**src/rtl/buzzer_tone_scheduler.sv**
```systemverilog
// buzzer_tone_scheduler
// Shares one buzzer PWM datapath between N tone requesters. Pending requests
// are arbitrated round-robin. The winner's pitch index is mapped to a PWM
// period, and its note is timed in prescaled ticks. A silent gap follows each
// note before the next request is served.
//
// Ports
//   Clk50M        system clock
//   Rst_n         asynchronous active-low reset
//   req[N]        per-requester request, held until its grant pulse
//   pitch[5N]     pitch index, requester i at [5i+4:5i]
//   dur[8N]       note length in ticks, requester i at [8i+7:8i]
//   stop          synchronous abort of the current note or gap
//   grant[N]      one-hot, one-cycle acknowledge
//   busy          state is not IDLE
//   done          one-cycle pulse on the last cycle of a normally completed note
//   cnt_en        PWM enable
//   counter_arr   PWM period
//   counter_ccr   PWM compare, counter_arr >> 1
//
// state | meaning
// IDLE  | waiting for a request; arbitrates every cycle
// PLAY  | note sounding (or a timed rest), counting dur ticks
// GAP   | enforced silence, counting GAP_TICKS ticks
module buzzer_tone_scheduler #(
  parameter int N         = 4,
  parameter int TICK_DIV  = 500000,
  parameter int GAP_TICKS = 2
) (
  input  logic           Clk50M,
  input  logic           Rst_n,
  input  logic [N-1:0]   req,
  input  logic [5*N-1:0] pitch,
  input  logic [8*N-1:0] dur,
  input  logic           stop,
  output logic [N-1:0]   grant,
  output logic           busy,
  output logic           done,
  output logic           cnt_en,
  output logic [31:0]    counter_arr,
  output logic [31:0]    counter_ccr
);

  localparam int PTRW = (N > 1) ? $clog2(N) : 1;
  localparam int PREW = (TICK_DIV > 1) ? $clog2(TICK_DIV) : 1;
  localparam logic [PREW-1:0] PRE_LAST = PREW'(TICK_DIV - 1);
  localparam logic [7:0]      GAP_LOAD = 8'(GAP_TICKS);

  typedef enum logic [1:0] {IDLE = 2'd0, PLAY = 2'd1, GAP = 2'd2} state_t;

  state_t            state_q, state_d;
  logic [PTRW-1:0]   ptr_q, ptr_d;
  logic [PREW-1:0]   pre_q, pre_d;
  logic [7:0]        tick_q, tick_d;
  logic [N-1:0]      grant_q, grant_d;
  logic              done_q, done_d;
  logic              cnt_en_q, cnt_en_d;
  logic [31:0]       arr_q, arr_d;

  logic              win_found;
  logic [PTRW-1:0]   win_idx;
  logic [4:0]        sel_pitch;
  logic [7:0]        sel_dur;

  function automatic logic [31:0] pitch_to_arr(input logic [4:0] idx);
    logic [31:0] arr;
    case (idx)
      5'd0:    arr = 32'd191130;
      5'd1:    arr = 32'd170241;
      5'd2:    arr = 32'd151698;
      5'd3:    arr = 32'd143183;
      5'd4:    arr = 32'd127550;
      5'd5:    arr = 32'd113635;
      5'd6:    arr = 32'd101234;
      5'd7:    arr = 32'd95546;
      5'd8:    arr = 32'd85134;
      5'd9:    arr = 32'd75837;
      5'd10:   arr = 32'd71581;
      5'd11:   arr = 32'd63775;
      5'd12:   arr = 32'd56817;
      5'd13:   arr = 32'd50617;
      5'd14:   arr = 32'd47823;
      5'd15:   arr = 32'd42563;
      5'd16:   arr = 32'd37921;
      5'd17:   arr = 32'd35793;
      5'd18:   arr = 32'd31887;
      5'd19:   arr = 32'd28408;
      5'd20:   arr = 32'd25309;
      default: arr = 32'd0;   // rest
    endcase
    return arr;
  endfunction

  // Round-robin search: first set req bit at or above the pointer, wrapping.
  always_comb begin
    int j;
    win_found = 1'b0;
    win_idx   = '0;
    j         = 0;
    for (int k = 0; k < N; k++) begin
      j = int'(ptr_q) + k;
      if (j >= N) j = j - N;
      if (!win_found && req[j]) begin
        win_found = 1'b1;
        win_idx   = PTRW'(j);
      end
    end
  end

  always_comb begin
    state_d   = state_q;
    ptr_d     = ptr_q;
    pre_d     = pre_q;
    tick_d    = tick_q;
    grant_d   = '0;
    done_d    = 1'b0;
    cnt_en_d  = cnt_en_q;
    arr_d     = arr_q;
    sel_pitch = pitch[5*int'(win_idx) +: 5];
    sel_dur   = dur[8*int'(win_idx) +: 8];

    case (state_q)
      IDLE: begin
        if (win_found) begin
          grant_d[win_idx] = 1'b1;
          ptr_d = (int'(win_idx) == N-1) ? '0 : win_idx + 1'b1;
          pre_d = '0;
          if (sel_dur == 8'd0) begin
            // Zero-length note: acknowledge and complete at once, no PLAY.
            done_d   = 1'b1;
            cnt_en_d = 1'b0;
            tick_d   = GAP_LOAD;
            state_d  = (GAP_TICKS > 0) ? GAP : IDLE;
          end else begin
            state_d  = PLAY;
            tick_d   = sel_dur;
            arr_d    = pitch_to_arr(sel_pitch);
            cnt_en_d = (sel_pitch <= 5'd20);
          end
        end
      end
      PLAY, GAP: begin
        if (stop) begin
          state_d  = IDLE;
          cnt_en_d = 1'b0;
        end else if (pre_q == PRE_LAST) begin
          pre_d = '0;
          if (tick_q == 8'd1) begin
            cnt_en_d = 1'b0;
            if (state_q == PLAY && GAP_TICKS > 0) begin
              state_d = GAP;
              tick_d  = GAP_LOAD;
            end else begin
              state_d = IDLE;
            end
          end else begin
            tick_d = tick_q - 8'd1;
          end
        end else begin
          pre_d = pre_q + 1'b1;
        end
      end
      default: state_d = IDLE;
    endcase

    // done is registered, so it is raised when the coming cycle is the
    // final cycle of PLAY (this also covers the grant cycle itself).
    if (state_d == PLAY && pre_d == PRE_LAST && tick_d == 8'd1) done_d = 1'b1;
  end

  always_ff @(posedge Clk50M or negedge Rst_n) begin
    if (!Rst_n) begin
      state_q  <= IDLE;
      ptr_q    <= '0;
      pre_q    <= '0;
      tick_q   <= '0;
      grant_q  <= '0;
      done_q   <= 1'b0;
      cnt_en_q <= 1'b0;
      arr_q    <= '0;
    end else begin
      state_q  <= state_d;
      ptr_q    <= ptr_d;
      pre_q    <= pre_d;
      tick_q   <= tick_d;
      grant_q  <= grant_d;
      done_q   <= done_d;
      cnt_en_q <= cnt_en_d;
      arr_q    <= arr_d;
    end
  end

  assign grant       = grant_q;
  assign busy        = (state_q != IDLE);
  assign done        = done_q;
  assign cnt_en      = cnt_en_q;
  assign counter_arr = arr_q;
  assign counter_ccr = {1'b0, arr_q[31:1]};

endmodule

```
**config.mk**
```make
export PLATFORM = ihp-sg13g2
export DESIGN_NAME = buzzer_tone_scheduler
export DESIGN_NICKNAME = d
export VERILOG_FILES = /design/src/rtl/buzzer_tone_scheduler.sv
export SDC_FILE = /design/constraint.sdc
export NUM_CORES = 1
export LEC_CHECK = 0
export BUFFER_PORTS_ARGS = -buffer_cell sg13g2_buf_2
export CORE_ASPECT_RATIO = 0.5
export CORE_MARGIN = 20
export CORE_UTILIZATION = 42
export CTS_CLUSTER_SIZE = 4
export DETAILED_ROUTE_END_ITERATION = 16
export PLACE_DENSITY = 0.65
export SETUP_SLACK_MARGIN = 0.5
export SLEW_MARGIN = 15
export SYNTH_ARGS = -nofsm -noshare
export SYNTH_HDL_FRONTEND = slang
export SYNTH_SLANG_ARGS = --single-unit
```
**constraint.sdc**
```tcl
create_clock -name Clk50M -period 2.3 [get_ports Clk50M]
set_input_delay 0.345 -clock Clk50M [delete_from_list [all_inputs] [get_ports Clk50M]]
set_output_delay 0.345 -clock Clk50M [all_outputs]
set_load 0.01 [all_outputs]
```
==> results.sh, run 1 <==
export IMPL_regArea_sq_um=2710
export IMPL_vias_per_cell=6.06
export IMPL_core_sq_um=17500
export IMPL_synth_area_leaders="dfrbpq_1, mux4_1, o21ai_1"
export IMPL_yosysTopAreaCell="dfrbpq_1"
export IMPL_max_stage_delay_ns=0.25
export IMPL_synth_cell_types=36
export IMPL_yosys_register_bits=55
export IMPL_comb_power_share_pct=51.5
export IMPL_die_w_um=233
export IMPL_dp_slack_ns=0.189
export IMPL_fp_dieH_um=137
export IMPL_hold_viol=0
export IMPL_cts_root_buf="buf_8"
export IMPL_r2r_start="ptr_q[1]$_DFFE_PN0P_"
export IMPL_io_pins=130
export IMPL_critPathArrivalTime_ns=1.85
export IMPL_clkLatencyLatePin_ns=0.18
export IMPL_dr_wl_metal3_mm=7.52
export IMPL_slew_viol_final=0
export IMPL_setup_viol=0
export IMPL_cap_viol_max_count=0
export IMPL_htreeDepth=3
export IMPL_syn_to_final_growth_pct=21.9
export IMPL_cts_buffers=9
export IMPL_worstPathRequired_ns=2.36
export IMPL_layout_commonest_cell="buf_2"
export IMPL_path_clk_slew_ns=0.03
export IMPL_hpwl_mm=14.6
export IMPL_wl_metal2_mm=10.9
export IMPL_fin_ws_ns=0.508
export IMPL_setup_worst_path_class="register to register"
export IMPL_gp_congestion=0.560
export IMPL_skew_ns=0.00469
export IMPL_tns_ns=0
export IMPL_power_density_nw_per_um2=519
export IMPL_critPathLaunchType="register"
export IMPL_status="complete, no violations"
export IMPL_ys_seq_area_share_pct=34.4
export IMPL_grt_antenna_before_repair=0
export IMPL_critPathBufInv=3
export IMPL_routedWlPerCell_um=27.3
export IMPL_timing_fmax_mhz=558
export IMPL_clkSinkCount=55
export IMPL_dieArea_sq_um=31800
export IMPL_yosys_warnings=1
export IMPL_initial_core_util_pct=44.8
export IMPL_hp_class="register to register"
export IMPL_overflow=0
export IMPL_portBuffers=100
export IMPL_cts_tree="done"
export IMPL_crit_slowest_cell="mux4_1"
export IMPL_reg2reg_depth=11
export IMPL_cp_top_family="buffers and inverters"
export IMPL_top_layer_used="Metal5"
export IMPL_multi_input_area_sq_um=4250
export IMPL_clockBufferDepth=2
export IMPL_power_frac_seq_pct=38.0
export IMPL_netlist_area_sq_um=7830
export IMPL_num_fill_cells=1012
export IMPL_n_antenna_cell=0
export IMPL_first_pass_iters=4
export IMPL_dr_wl_metal4_um=385
export IMPL_slew_headroom_pct=86.1
export IMPL_power_leakage_uw=0.548
export IMPL_design_area_sq_um=9540
export IMPL_crit_end="counter_arr[13]$_DFFE_PN0P_"
export IMPL_drive_above_1_share_pct=28.0
export IMPL_mostFrequentLayoutCells="buf_2, buf_1, o21ai_1"
export IMPL_p_int_uw=3310
export IMPL_fin_crit_sh_pct=77.9
export IMPL_grt_max_degree=9
export IMPL_p_switching_uw=1640
export IMPL_synth_avg_cell_area_sq_um=14.7
export IMPL_path_depth=11
export IMPL_drc_errors=0
export IMPL_r2r_setup_slack_ns=0.51
export IMPL_drt_initial_drc_count=267
export IMPL_ant_nets=0
export IMPL_cp_cell_sequence="nand2b_1 -> a21o_1 -> nand3_1 -> buf_8 -> mux4_1 -> buf_4 -> buf_2 -> xnor2_1 -> a221oi_1 -> o21ai_1 -> mux2_1"
export IMPL_synth_top_area_share_pct=34.4
export IMPL_dpl_instance_area_sq_um=8530
export IMPL_grt_pass1_wl_mm=27.8
export IMPL_vdd_ir_drop_max_uv=13200
export IMPL_cp_end_kind="register"
export IMPL_layout_nets=750
export IMPL_grt_usage_pct=7.51
export IMPL_drv_fanout=0
export IMPL_crit_path_start="ptr_q[1]$_DFFE_PN0P_"
export IMPL_hold_start="pre_q[4]$_DFF_PN0_"
export IMPL_fin_crit_ns=1.79
export IMPL_grt_pass1_vias=4236
export IMPL_vias=4182
export IMPL_path_max_fanout=8
export IMPL_clockPowerShare_pct=10.5
export IMPL_grt_setup_unrepaired="yes"
export IMPL_tightest_slew_ns=0.349
export IMPL_r2r_end="counter_arr[13]$_DFFE_PN0P_"
export IMPL_routed_wl_mm=18.8
export IMPL_tap_cells=0
export IMPL_p_sw_share_pct=33.1
export IMPL_rows=24
export IMPL_synth_cells=531
[layer usage]
layer / GRT usage (%) / up-vias
Metal1: - / 2183
Metal2: 19.6 / 1916
Metal3: 11.5 / 81
Metal4: 0.0867 / 2
Metal5: 0 / -
[sequential cells by signal, indices dropped and copies added, names as in the netlist]
register,cells
state_q,2
ptr_q,2
done,1
pre_q,19
tick_q,8
grant,4
cnt_en,1
counter_arr,18
[area by class of cell]
cell class              instances  share of cell area [%]
inverters                      25                    1.48
multi-input cells             364                    44.5
repair buffers                207                    21.1
clock inverters                 1                  0.0571
clock buffers                   9                    2.23
tie cells                      29                    2.21
flip-flops and latches         55                    28.5
[kinds of logic (layout without fill, tap and decap cells)]
family          Yosys count  in the layout  synth area share, %
buf+inv                 111            242                 12.3
simple gates            209            209                 24.8
flops                    55             55                 34.4
other cells               1             29               0.0927
xor+xnor                 12             12                 2.23
compound gates          106            106                 13.8
mux                      37             37                 12.4
[per-stage QoR]
step	hold WS, ns	util, %	std cells	power (uW)
after floorplan	0.295	-	559	3510
after global placement	0.303	48.9	629	4020
after detailed placement	0.305	48.9	629	4030
after CTS	0.317	51.7	662	4670
after global routing	0.319	54.6	690	5220
final	0.310	54.6	690	4950
[cell usage after synthesis]
cell type  number
nand3_1        30
a22oi_1        10
mux4_1         15
nor3_2          3
o21ai_1        53
nand3b_1        6
tielo           1
dfrbpq_1       55
nor2b_1        10
inv_2           1
a21oi_2         1
nor2_1         34
xnor2_1         9
or3_1           2
nor4_1          9
a221oi_1        7
nand2_1        37
or4_1           5
mux2_1         22
buf_1          55
nor4_2          2
and2_1         11
buf_2          15
nand2b_1       17
xor2_1          3
nor2b_2         1
and4_1          3
nor3_1         15
a21o_1         16
or2_1           7
nand4_1        13
inv_1          24
nor2_2          4
buf_4          10
buf_8           6
a21oi_1        19
[timing repair]
item | 4_1_cts | 5_1_grt
setup buffers | 23 | 28
setup endpoints to repair | 21 | 21
pin swaps | 8 | 26
cloned | 0 | 0
resized for setup | 25 | 61
hold buffers | 0 | 0
[power groups by stage]
| stage | combinational, uW | sequential [uW] | clock [uW] |
|---|---|---|---|
| after global routing | 2750 | 1910 | 558 |
| after CTS | 2260 | 1870 | 529 |
| after global placement | 2140 | 1880 | 0 |
| after detailed placement | 2150 | 1880 | 0 |
| final | 2550 | 1880 | 519 |
| after floorplan | 1650 | 1860 | 0 |
[how the worst min path moves through the flow]
stage          cells after the start  slack (ns)                          end
6_report                           1        0.31           pre_q[4]$_DFF_PN0_
2_1_floorplan                      1        0.29           pre_q[4]$_DFF_PN0_
3_3_place_gp                       2        0.30           cnt_en$_DFFE_PN0P_
3_5_place_dp                       2        0.30  counter_arr[11]$_DFFE_PN0P_
4_1_cts                            2        0.32  counter_arr[11]$_DFFE_PN0P_
5_1_grt                            1        0.32           pre_q[4]$_DFF_PN0_
No activity file was read; power rests on OpenSTA's default activity.
==> run 2, diff against run 1 <==
--- a/config.mk
+++ b/config.mk
@@ -11,7 +11,7 @@
 export CORE_UTILIZATION = 42
 export CTS_CLUSTER_SIZE = 4
 export DETAILED_ROUTE_END_ITERATION = 16
-export PLACE_DENSITY = 0.65
+export PLACE_DENSITY = 0.68
 export SETUP_SLACK_MARGIN = 0.5
 export SLEW_MARGIN = 15
 export SYNTH_ARGS = -nofsm -noshare
==> constraint.sdc (replaced) <==
create_clock -name Clk50M -period 1.46 [get_ports Clk50M]
set_input_delay 0.219 -clock Clk50M [delete_from_list [all_inputs] [get_ports Clk50M]]
set_output_delay 0.219 -clock Clk50M [all_outputs]
set_load 0.01 [all_outputs]
==> results.sh, run 2 (synthesized netlist as in run 1, its figures left out) <==
export IMPL_fin_ws_ns=-0.326
export IMPL_skew_ns=0.00595
export IMPL_hpwl_mm=16.8
export IMPL_grt_usage_pct=8.93
export IMPL_routedWlPerCell_um=27.2
export IMPL_worstPathRequired_ns=1.51
export IMPL_cts_buffers=9
export IMPL_drc_errors=0
export IMPL_r2r_start="pre_q[8]$_DFF_PN0_"
export IMPL_cts_root_buf="buf_8"
export IMPL_violations="negative setup slack"
export IMPL_wl_metal2_mm=13.0
export IMPL_grt_pass1_vias=4968
export IMPL_grt_setup_unrepaired="yes"
export IMPL_grt_antenna_before_repair=0
export IMPL_dr_wl_metal4_mm=1.72
export IMPL_syn_to_final_growth_pct=52.7
export IMPL_drv_fanout=0
export IMPL_cts_tree="done"
export IMPL_mostFrequentLayoutCells="buf_1, buf_2, o21ai_1"
export IMPL_overflow=0
export IMPL_design_area_sq_um=12000
export IMPL_status="complete, but fails checks"
export IMPL_htreeDepth=3
export IMPL_vias=5106
export IMPL_timing_fmax_mhz=560
export IMPL_hp_class="input pin to asynchronous set/reset pin"
export IMPL_vdd_ir_drop_max_uv=14200
export IMPL_fin_crit_ns=1.79
export IMPL_fp_dieH_um=137
export IMPL_num_fill_cells=809
export IMPL_slew_viol_final=0
export IMPL_core_sq_um=17500
export IMPL_regMostFlops="pre_q"
export IMPL_path_clk_slew_ns=0.03
export IMPL_r2r_end="done$_DFF_PN0_"
export IMPL_r2r_setup_slack_ns=-0.33
export IMPL_routed_wl_mm=23.8
export IMPL_power_density_nw_per_um2=818
export IMPL_slew_headroom_pct=89.6
export IMPL_vias_per_cell=5.85
export IMPL_gp_congestion=0.580
export IMPL_dieArea_sq_um=31800
export IMPL_grt_pass1_wl_mm=32.9
export IMPL_dpl_instance_area_sq_um=9920
export IMPL_setup_worst_path_class="register to register"
export IMPL_rows=24
export IMPL_portBuffers=100
export IMPL_critPathLaunchType="register"
export IMPL_n_antenna_cell=0
export IMPL_clkLatencyLatePin_ns=0.18
export IMPL_tightest_slew_ns=0.262
export IMPL_die_w_um=233
export IMPL_power_leakage_uw=0.453
export IMPL_drt_initial_drc_count=433
export IMPL_initial_core_util_pct=44.8
export IMPL_cp_end_kind="register"
export IMPL_cap_viol_max_count=0
export IMPL_fin_crit_sh_pct=122
export IMPL_fin_util_pct=68.4
export IMPL_first_pass_iters=4
export IMPL_ant_nets=0
export IMPL_clockBufferDepth=2
export IMPL_path_max_fanout=3
export IMPL_drive_above_1_share_pct=32.9
export IMPL_critPathArrivalTime_ns=1.84
export IMPL_reg2reg_depth=9
export IMPL_whs_ns=0.249
export IMPL_tap_cells=0
export IMPL_setup_viol=32
export IMPL_clkSinkCount=55
export IMPL_layout_nets=927
export IMPL_largest_reg_flops=19
export IMPL_hold_viol=0
export IMPL_layout_commonest_cell="buf_1"
export IMPL_grt_max_degree=9
export IMPL_io_pins=130
export IMPL_dr_wl_metal3_mm=8.96
## run 2: changes by cell type in the layout (fill, tap and decap cells not counted), moves of 6 or more
cell,change
buf_2,+23
a21oi_2,+6
nor2_2,+7
buf_8,+25
buf_1,+124
nor2_1,-7
nand2_2,+9
buf_16,+13
a21oi_1,-6
nand2_1,-9
## run 2: timing repair
action                     in CTS  in global routing
setup buffers                  51                 27
pin swaps                      38                 49
resized for setup              93                 68
setup endpoints to repair      56                 56
hold buffers                    0                  0
## run 2: metrics by stage
stage | total power (uW) | TNS (ns) | instances | setup WS (ns)
global placement | 7050 | -5.52 | 779 | -0.324
CTS | 8910 | -5.02 | 846 | -0.288
global route | 10300 | -10.44 | 873 | -0.411
floorplan | 5980 | -0.997 | 559 | -0.122
finish | 9780 | -7.52 | 873 | -0.326
detailed placement | 7130 | -7.05 | 779 | -0.345
## run 2: worst max-delay path by stage
stage                     cells past startpoint              to                from  slack (ns)
after floorplan                               9  done$_DFF_PN0_  pre_q[3]$_DFF_PN0_       -0.12
after global placement                        9  done$_DFF_PN0_              req[0]       -0.32
after detailed placement                     12  done$_DFF_PN0_              req[1]       -0.34
after CTS                                     9  done$_DFF_PN0_  pre_q[8]$_DFF_PN0_       -0.29
after global routing                          9  done$_DFF_PN0_  pre_q[8]$_DFF_PN0_       -0.41
final                                         9  done$_DFF_PN0_  pre_q[8]$_DFF_PN0_       -0.33
## run 2: worst max-delay path, stage by stage, from the launching register on
cell and delay [ns]:
dfrbpq_1 0.18, nor2b_2 0.12, nand3_1 0.13, or4_1 0.26
nand2b_1 0.13, or4_1 0.21, mux2_1 0.17, nand4_1 0.15
or4_1 0.23, o21ai_1 0.08
## run 2: cell type report
type	count	area (sq um)	share of cell area [%]
Timing Repair Buffer	384	4220	35.3
Tie cell	29	210	1.76
Clock buffer	15	256	2.14
Multi-Input combinational cell	364	4390	36.8
Sequential cell	55	2710	22.7
Inverter	25	151	1.26
Clock inverter	1	5.44	0.0455
## run 2: per-layer routing
metal / global-route usage (%) / part of all wire, %
Metal2: 24.2 / 55
Metal3: 12.9 / 38
Metal4: 0.275 / 7.3
Metal5: 0 / 0.19
## run 2: where the power goes
| group | internal (uW) | total (uW) | switching (uW) |
|---|---|---|---|
| Combinational | 3380 | 5960 | 2580 |
| Clock | 503 | 906 | 403 |
| Sequential | 2700 | 2910 | 209 |
==> run 3, diff against run 2 <==
--- a/config.mk
+++ b/config.mk
@@ -7,10 +7,10 @@
 export LEC_CHECK = 0
 export BUFFER_PORTS_ARGS = -buffer_cell sg13g2_buf_2
 export CORE_ASPECT_RATIO = 0.5
-export CORE_MARGIN = 20
+export CORE_MARGIN = 17
 export CORE_UTILIZATION = 42
-export CTS_CLUSTER_SIZE = 4
 export DETAILED_ROUTE_END_ITERATION = 16
+export GPL_TIMING_DRIVEN = 0
 export PLACE_DENSITY = 0.68
 export SETUP_SLACK_MARGIN = 0.5
 export SLEW_MARGIN = 15
==> results.sh, run 3 (synthesized netlist as in run 1, its figures left out) <==
export IMPL_status="complete, but fails checks"
export IMPL_violations="negative setup slack"
export IMPL_hp_class="input pin to register"
export IMPL_die_w_um=227
export IMPL_setup_viol=32
export IMPL_vias=5131
export IMPL_grt_setup_unrepaired="yes"
export IMPL_gp_congestion=0.556
export IMPL_fin_crit_sh_pct=129
export IMPL_cap_viol_max_count=0
export IMPL_dieArea_sq_um=29600
export IMPL_hold_viol=0
export IMPL_p_switching_uw=3330
export IMPL_clkLatencyLatePin_ns=0.18
export IMPL_dr_wl_metal3_mm=8.78
export IMPL_hold_depth=4
export IMPL_htreeDepth=3
export IMPL_comb_power_share_pct=63.7
export IMPL_ant_nets=0
export IMPL_vias_per_cell=5.97
export IMPL_worstPathRequired_ns=1.52
export IMPL_p_sw_share_pct=31.7
export IMPL_grt_usage_pct=9.43
export IMPL_timing_fmax_mhz=533
export IMPL_cts_hold_buf=0
export IMPL_cts_buffers=9
export IMPL_max_stage_delay_ns=0.21
export IMPL_path_max_fanout=8
export IMPL_mostFrequentLayoutCells="buf_1, buf_2, buf_8"
export IMPL_critPathLaunchType="register"
export IMPL_tightest_slew_ns=0.253
export IMPL_skew_ns=0.00723
export IMPL_p_int_uw=7190
export IMPL_rows=25
export IMPL_power_density_nw_per_um2=833
export IMPL_grt_antenna_before_repair=0
export IMPL_vdd_ir_drop_max_uv=33900
export IMPL_cts_root_buf="buf_8"
export IMPL_clockBufferDepth=2
export IMPL_drc_errors=0
export IMPL_syn_to_final_growth_pct=61.5
export IMPL_core_sq_um=18200
export IMPL_path_clk_slew_ns=0.04
export IMPL_clockPowerShare_pct=8.5
export IMPL_fp_dieH_um=131
export IMPL_routedWlPerCell_um=26.6
export IMPL_routed_wl_mm=22.9
export IMPL_drv_fanout=0
export IMPL_fin_ws_ns=-0.416
export IMPL_cts_tree="done"
export IMPL_grt_pass1_vias=4804
export IMPL_whs_ns=0.279
export IMPL_clkSinkCount=55
export IMPL_hpwl_mm=15.2
export IMPL_slew_viol_final=0
export IMPL_io_pins=130
export IMPL_layout_commonest_cell="buf_1"
export IMPL_reg2reg_depth=15
export IMPL_critPathArrivalTime_ns=1.94
export IMPL_slew_headroom_pct=89.9
export IMPL_layout_nets=914
export IMPL_first_pass_iters=5
export IMPL_power_leakage_uw=0.486
export IMPL_dr_wl_metal4_mm=1.43
export IMPL_wl_metal2_mm=12.6
export IMPL_fin_crit_ns=1.88
export IMPL_setup_worst_path_class="register to register"
export IMPL_tap_cells=0
export IMPL_grt_pass1_wl_mm=33.1
export IMPL_cp_cell_sequence="buf_1 -> nand2b_1 -> a21o_1 -> nand3_1 -> buf_8 -> buf_16 -> mux4_1 -> buf_8 -> buf_16 -> buf_2 -> nor2b_2 -> nand2_1 -> a21oi_1 -> a221oi_1 -> mux2_1"
export IMPL_drt_initial_drc_count=443
export IMPL_regMostFlops="pre_q"
export IMPL_power_frac_seq_pct=27.8
export IMPL_grt_max_degree=9
export IMPL_drive_above_1_share_pct=35.9
export IMPL_dp_slack_ns=-1.18
export IMPL_initial_core_util_pct=43.0
export IMPL_n_antenna_cell=0
export IMPL_overflow=0
export IMPL_cp_end_kind="register"
export IMPL_portBuffers=99
export IMPL_crit_slowest_cell="dfrbpq_2"
export IMPL_largest_reg_flops=19
## run 3: final timing paths
check / slack (ns) / from / endpoint
max: -0.42 / ptr_q[1]$_DFFE_PN0P_ / counter_arr[3]$_DFFE_PN0P_
min: 0.28 / stop / pre_q[0]$_DFF_PN0_
max reg2reg: -0.42 / ptr_q[1]$_DFFE_PN0P_ / counter_arr[3]$_DFFE_PN0P_
min reg2reg: 0.31 / cnt_en$_DFFE_PN0P_ / cnt_en$_DFFE_PN0P_
max in group asynchronous: 0.53 / Rst_n / pre_q[2]$_DFF_PN0_
min in group asynchronous: 0.38 / Rst_n / tick_q[6]$_DFF_PN0_
## run 3: routing by layer
| layer | GRT usage, % | up-vias | share of wire (%) |
|---|---|---|---|
| Metal1 | - | 2521 | - |
| Metal2 | 25.1 | 2352 | 55 |
| Metal3 | 13.7 | 252 | 38 |
| Metal4 | 0.118 | 6 | 6.2 |
| Metal5 | 0 | - | 0.36 |
## run 3: per-stage QoR
step / setup TNS [ns] / power (uW) / area [sq um] / utilization, % / std cells
CTS: -6.66 / 9630 / 11700 / 64.4 / 797
finish: -9.03 / 10500 / 12600 / 69.5 / 859
floorplan: -0.997 / 5980 / 8440 / - / 559
global placement: -6.37 / 7010 / 9340 / 51.3 / 658
detailed placement: -27.19 / 7210 / 9610 / 52.9 / 696
global route: -12.38 / 11000 / 12600 / 69.5 / 859
## run 3: layout make-up
cell class	instances	area, sq um
buffer	86	1370
tie	29	210
timing repair buffer	285	3500
multi-input combinational	364	4410
clock inverter	1	5.44
clock buffer	14	249
sequential	55	2720
fill	799	5550
inverter	25	167
## run 3: what timing repair did
item	CTS	global route
setup buffers	86	62
endpoints found under the setup margin	79	64
pin swaps	53	63
resized for setup	159	72
## run 3: worst max-delay path: cells and delay by family (launching register included)
kind | cells | cell delay, ns
AOI/OAI and AO/OA | 3 | 0.36
DFF | 1 | 0.21
and+or+nand+nor | 4 | 0.30
buffers and inverters | 6 | 0.53
muxes | 2 | 0.35
## run 3: power by group through the flow
stage               registers, uW  logic, uW  clock network (uW)
finish                       2930       6700                 896
global route                 2980       7090                 971
CTS                          2920       5810                 908
detailed placement           2940       4270                   0
global placement             2930       4080                   0
floorplan                    2940       3040                   0
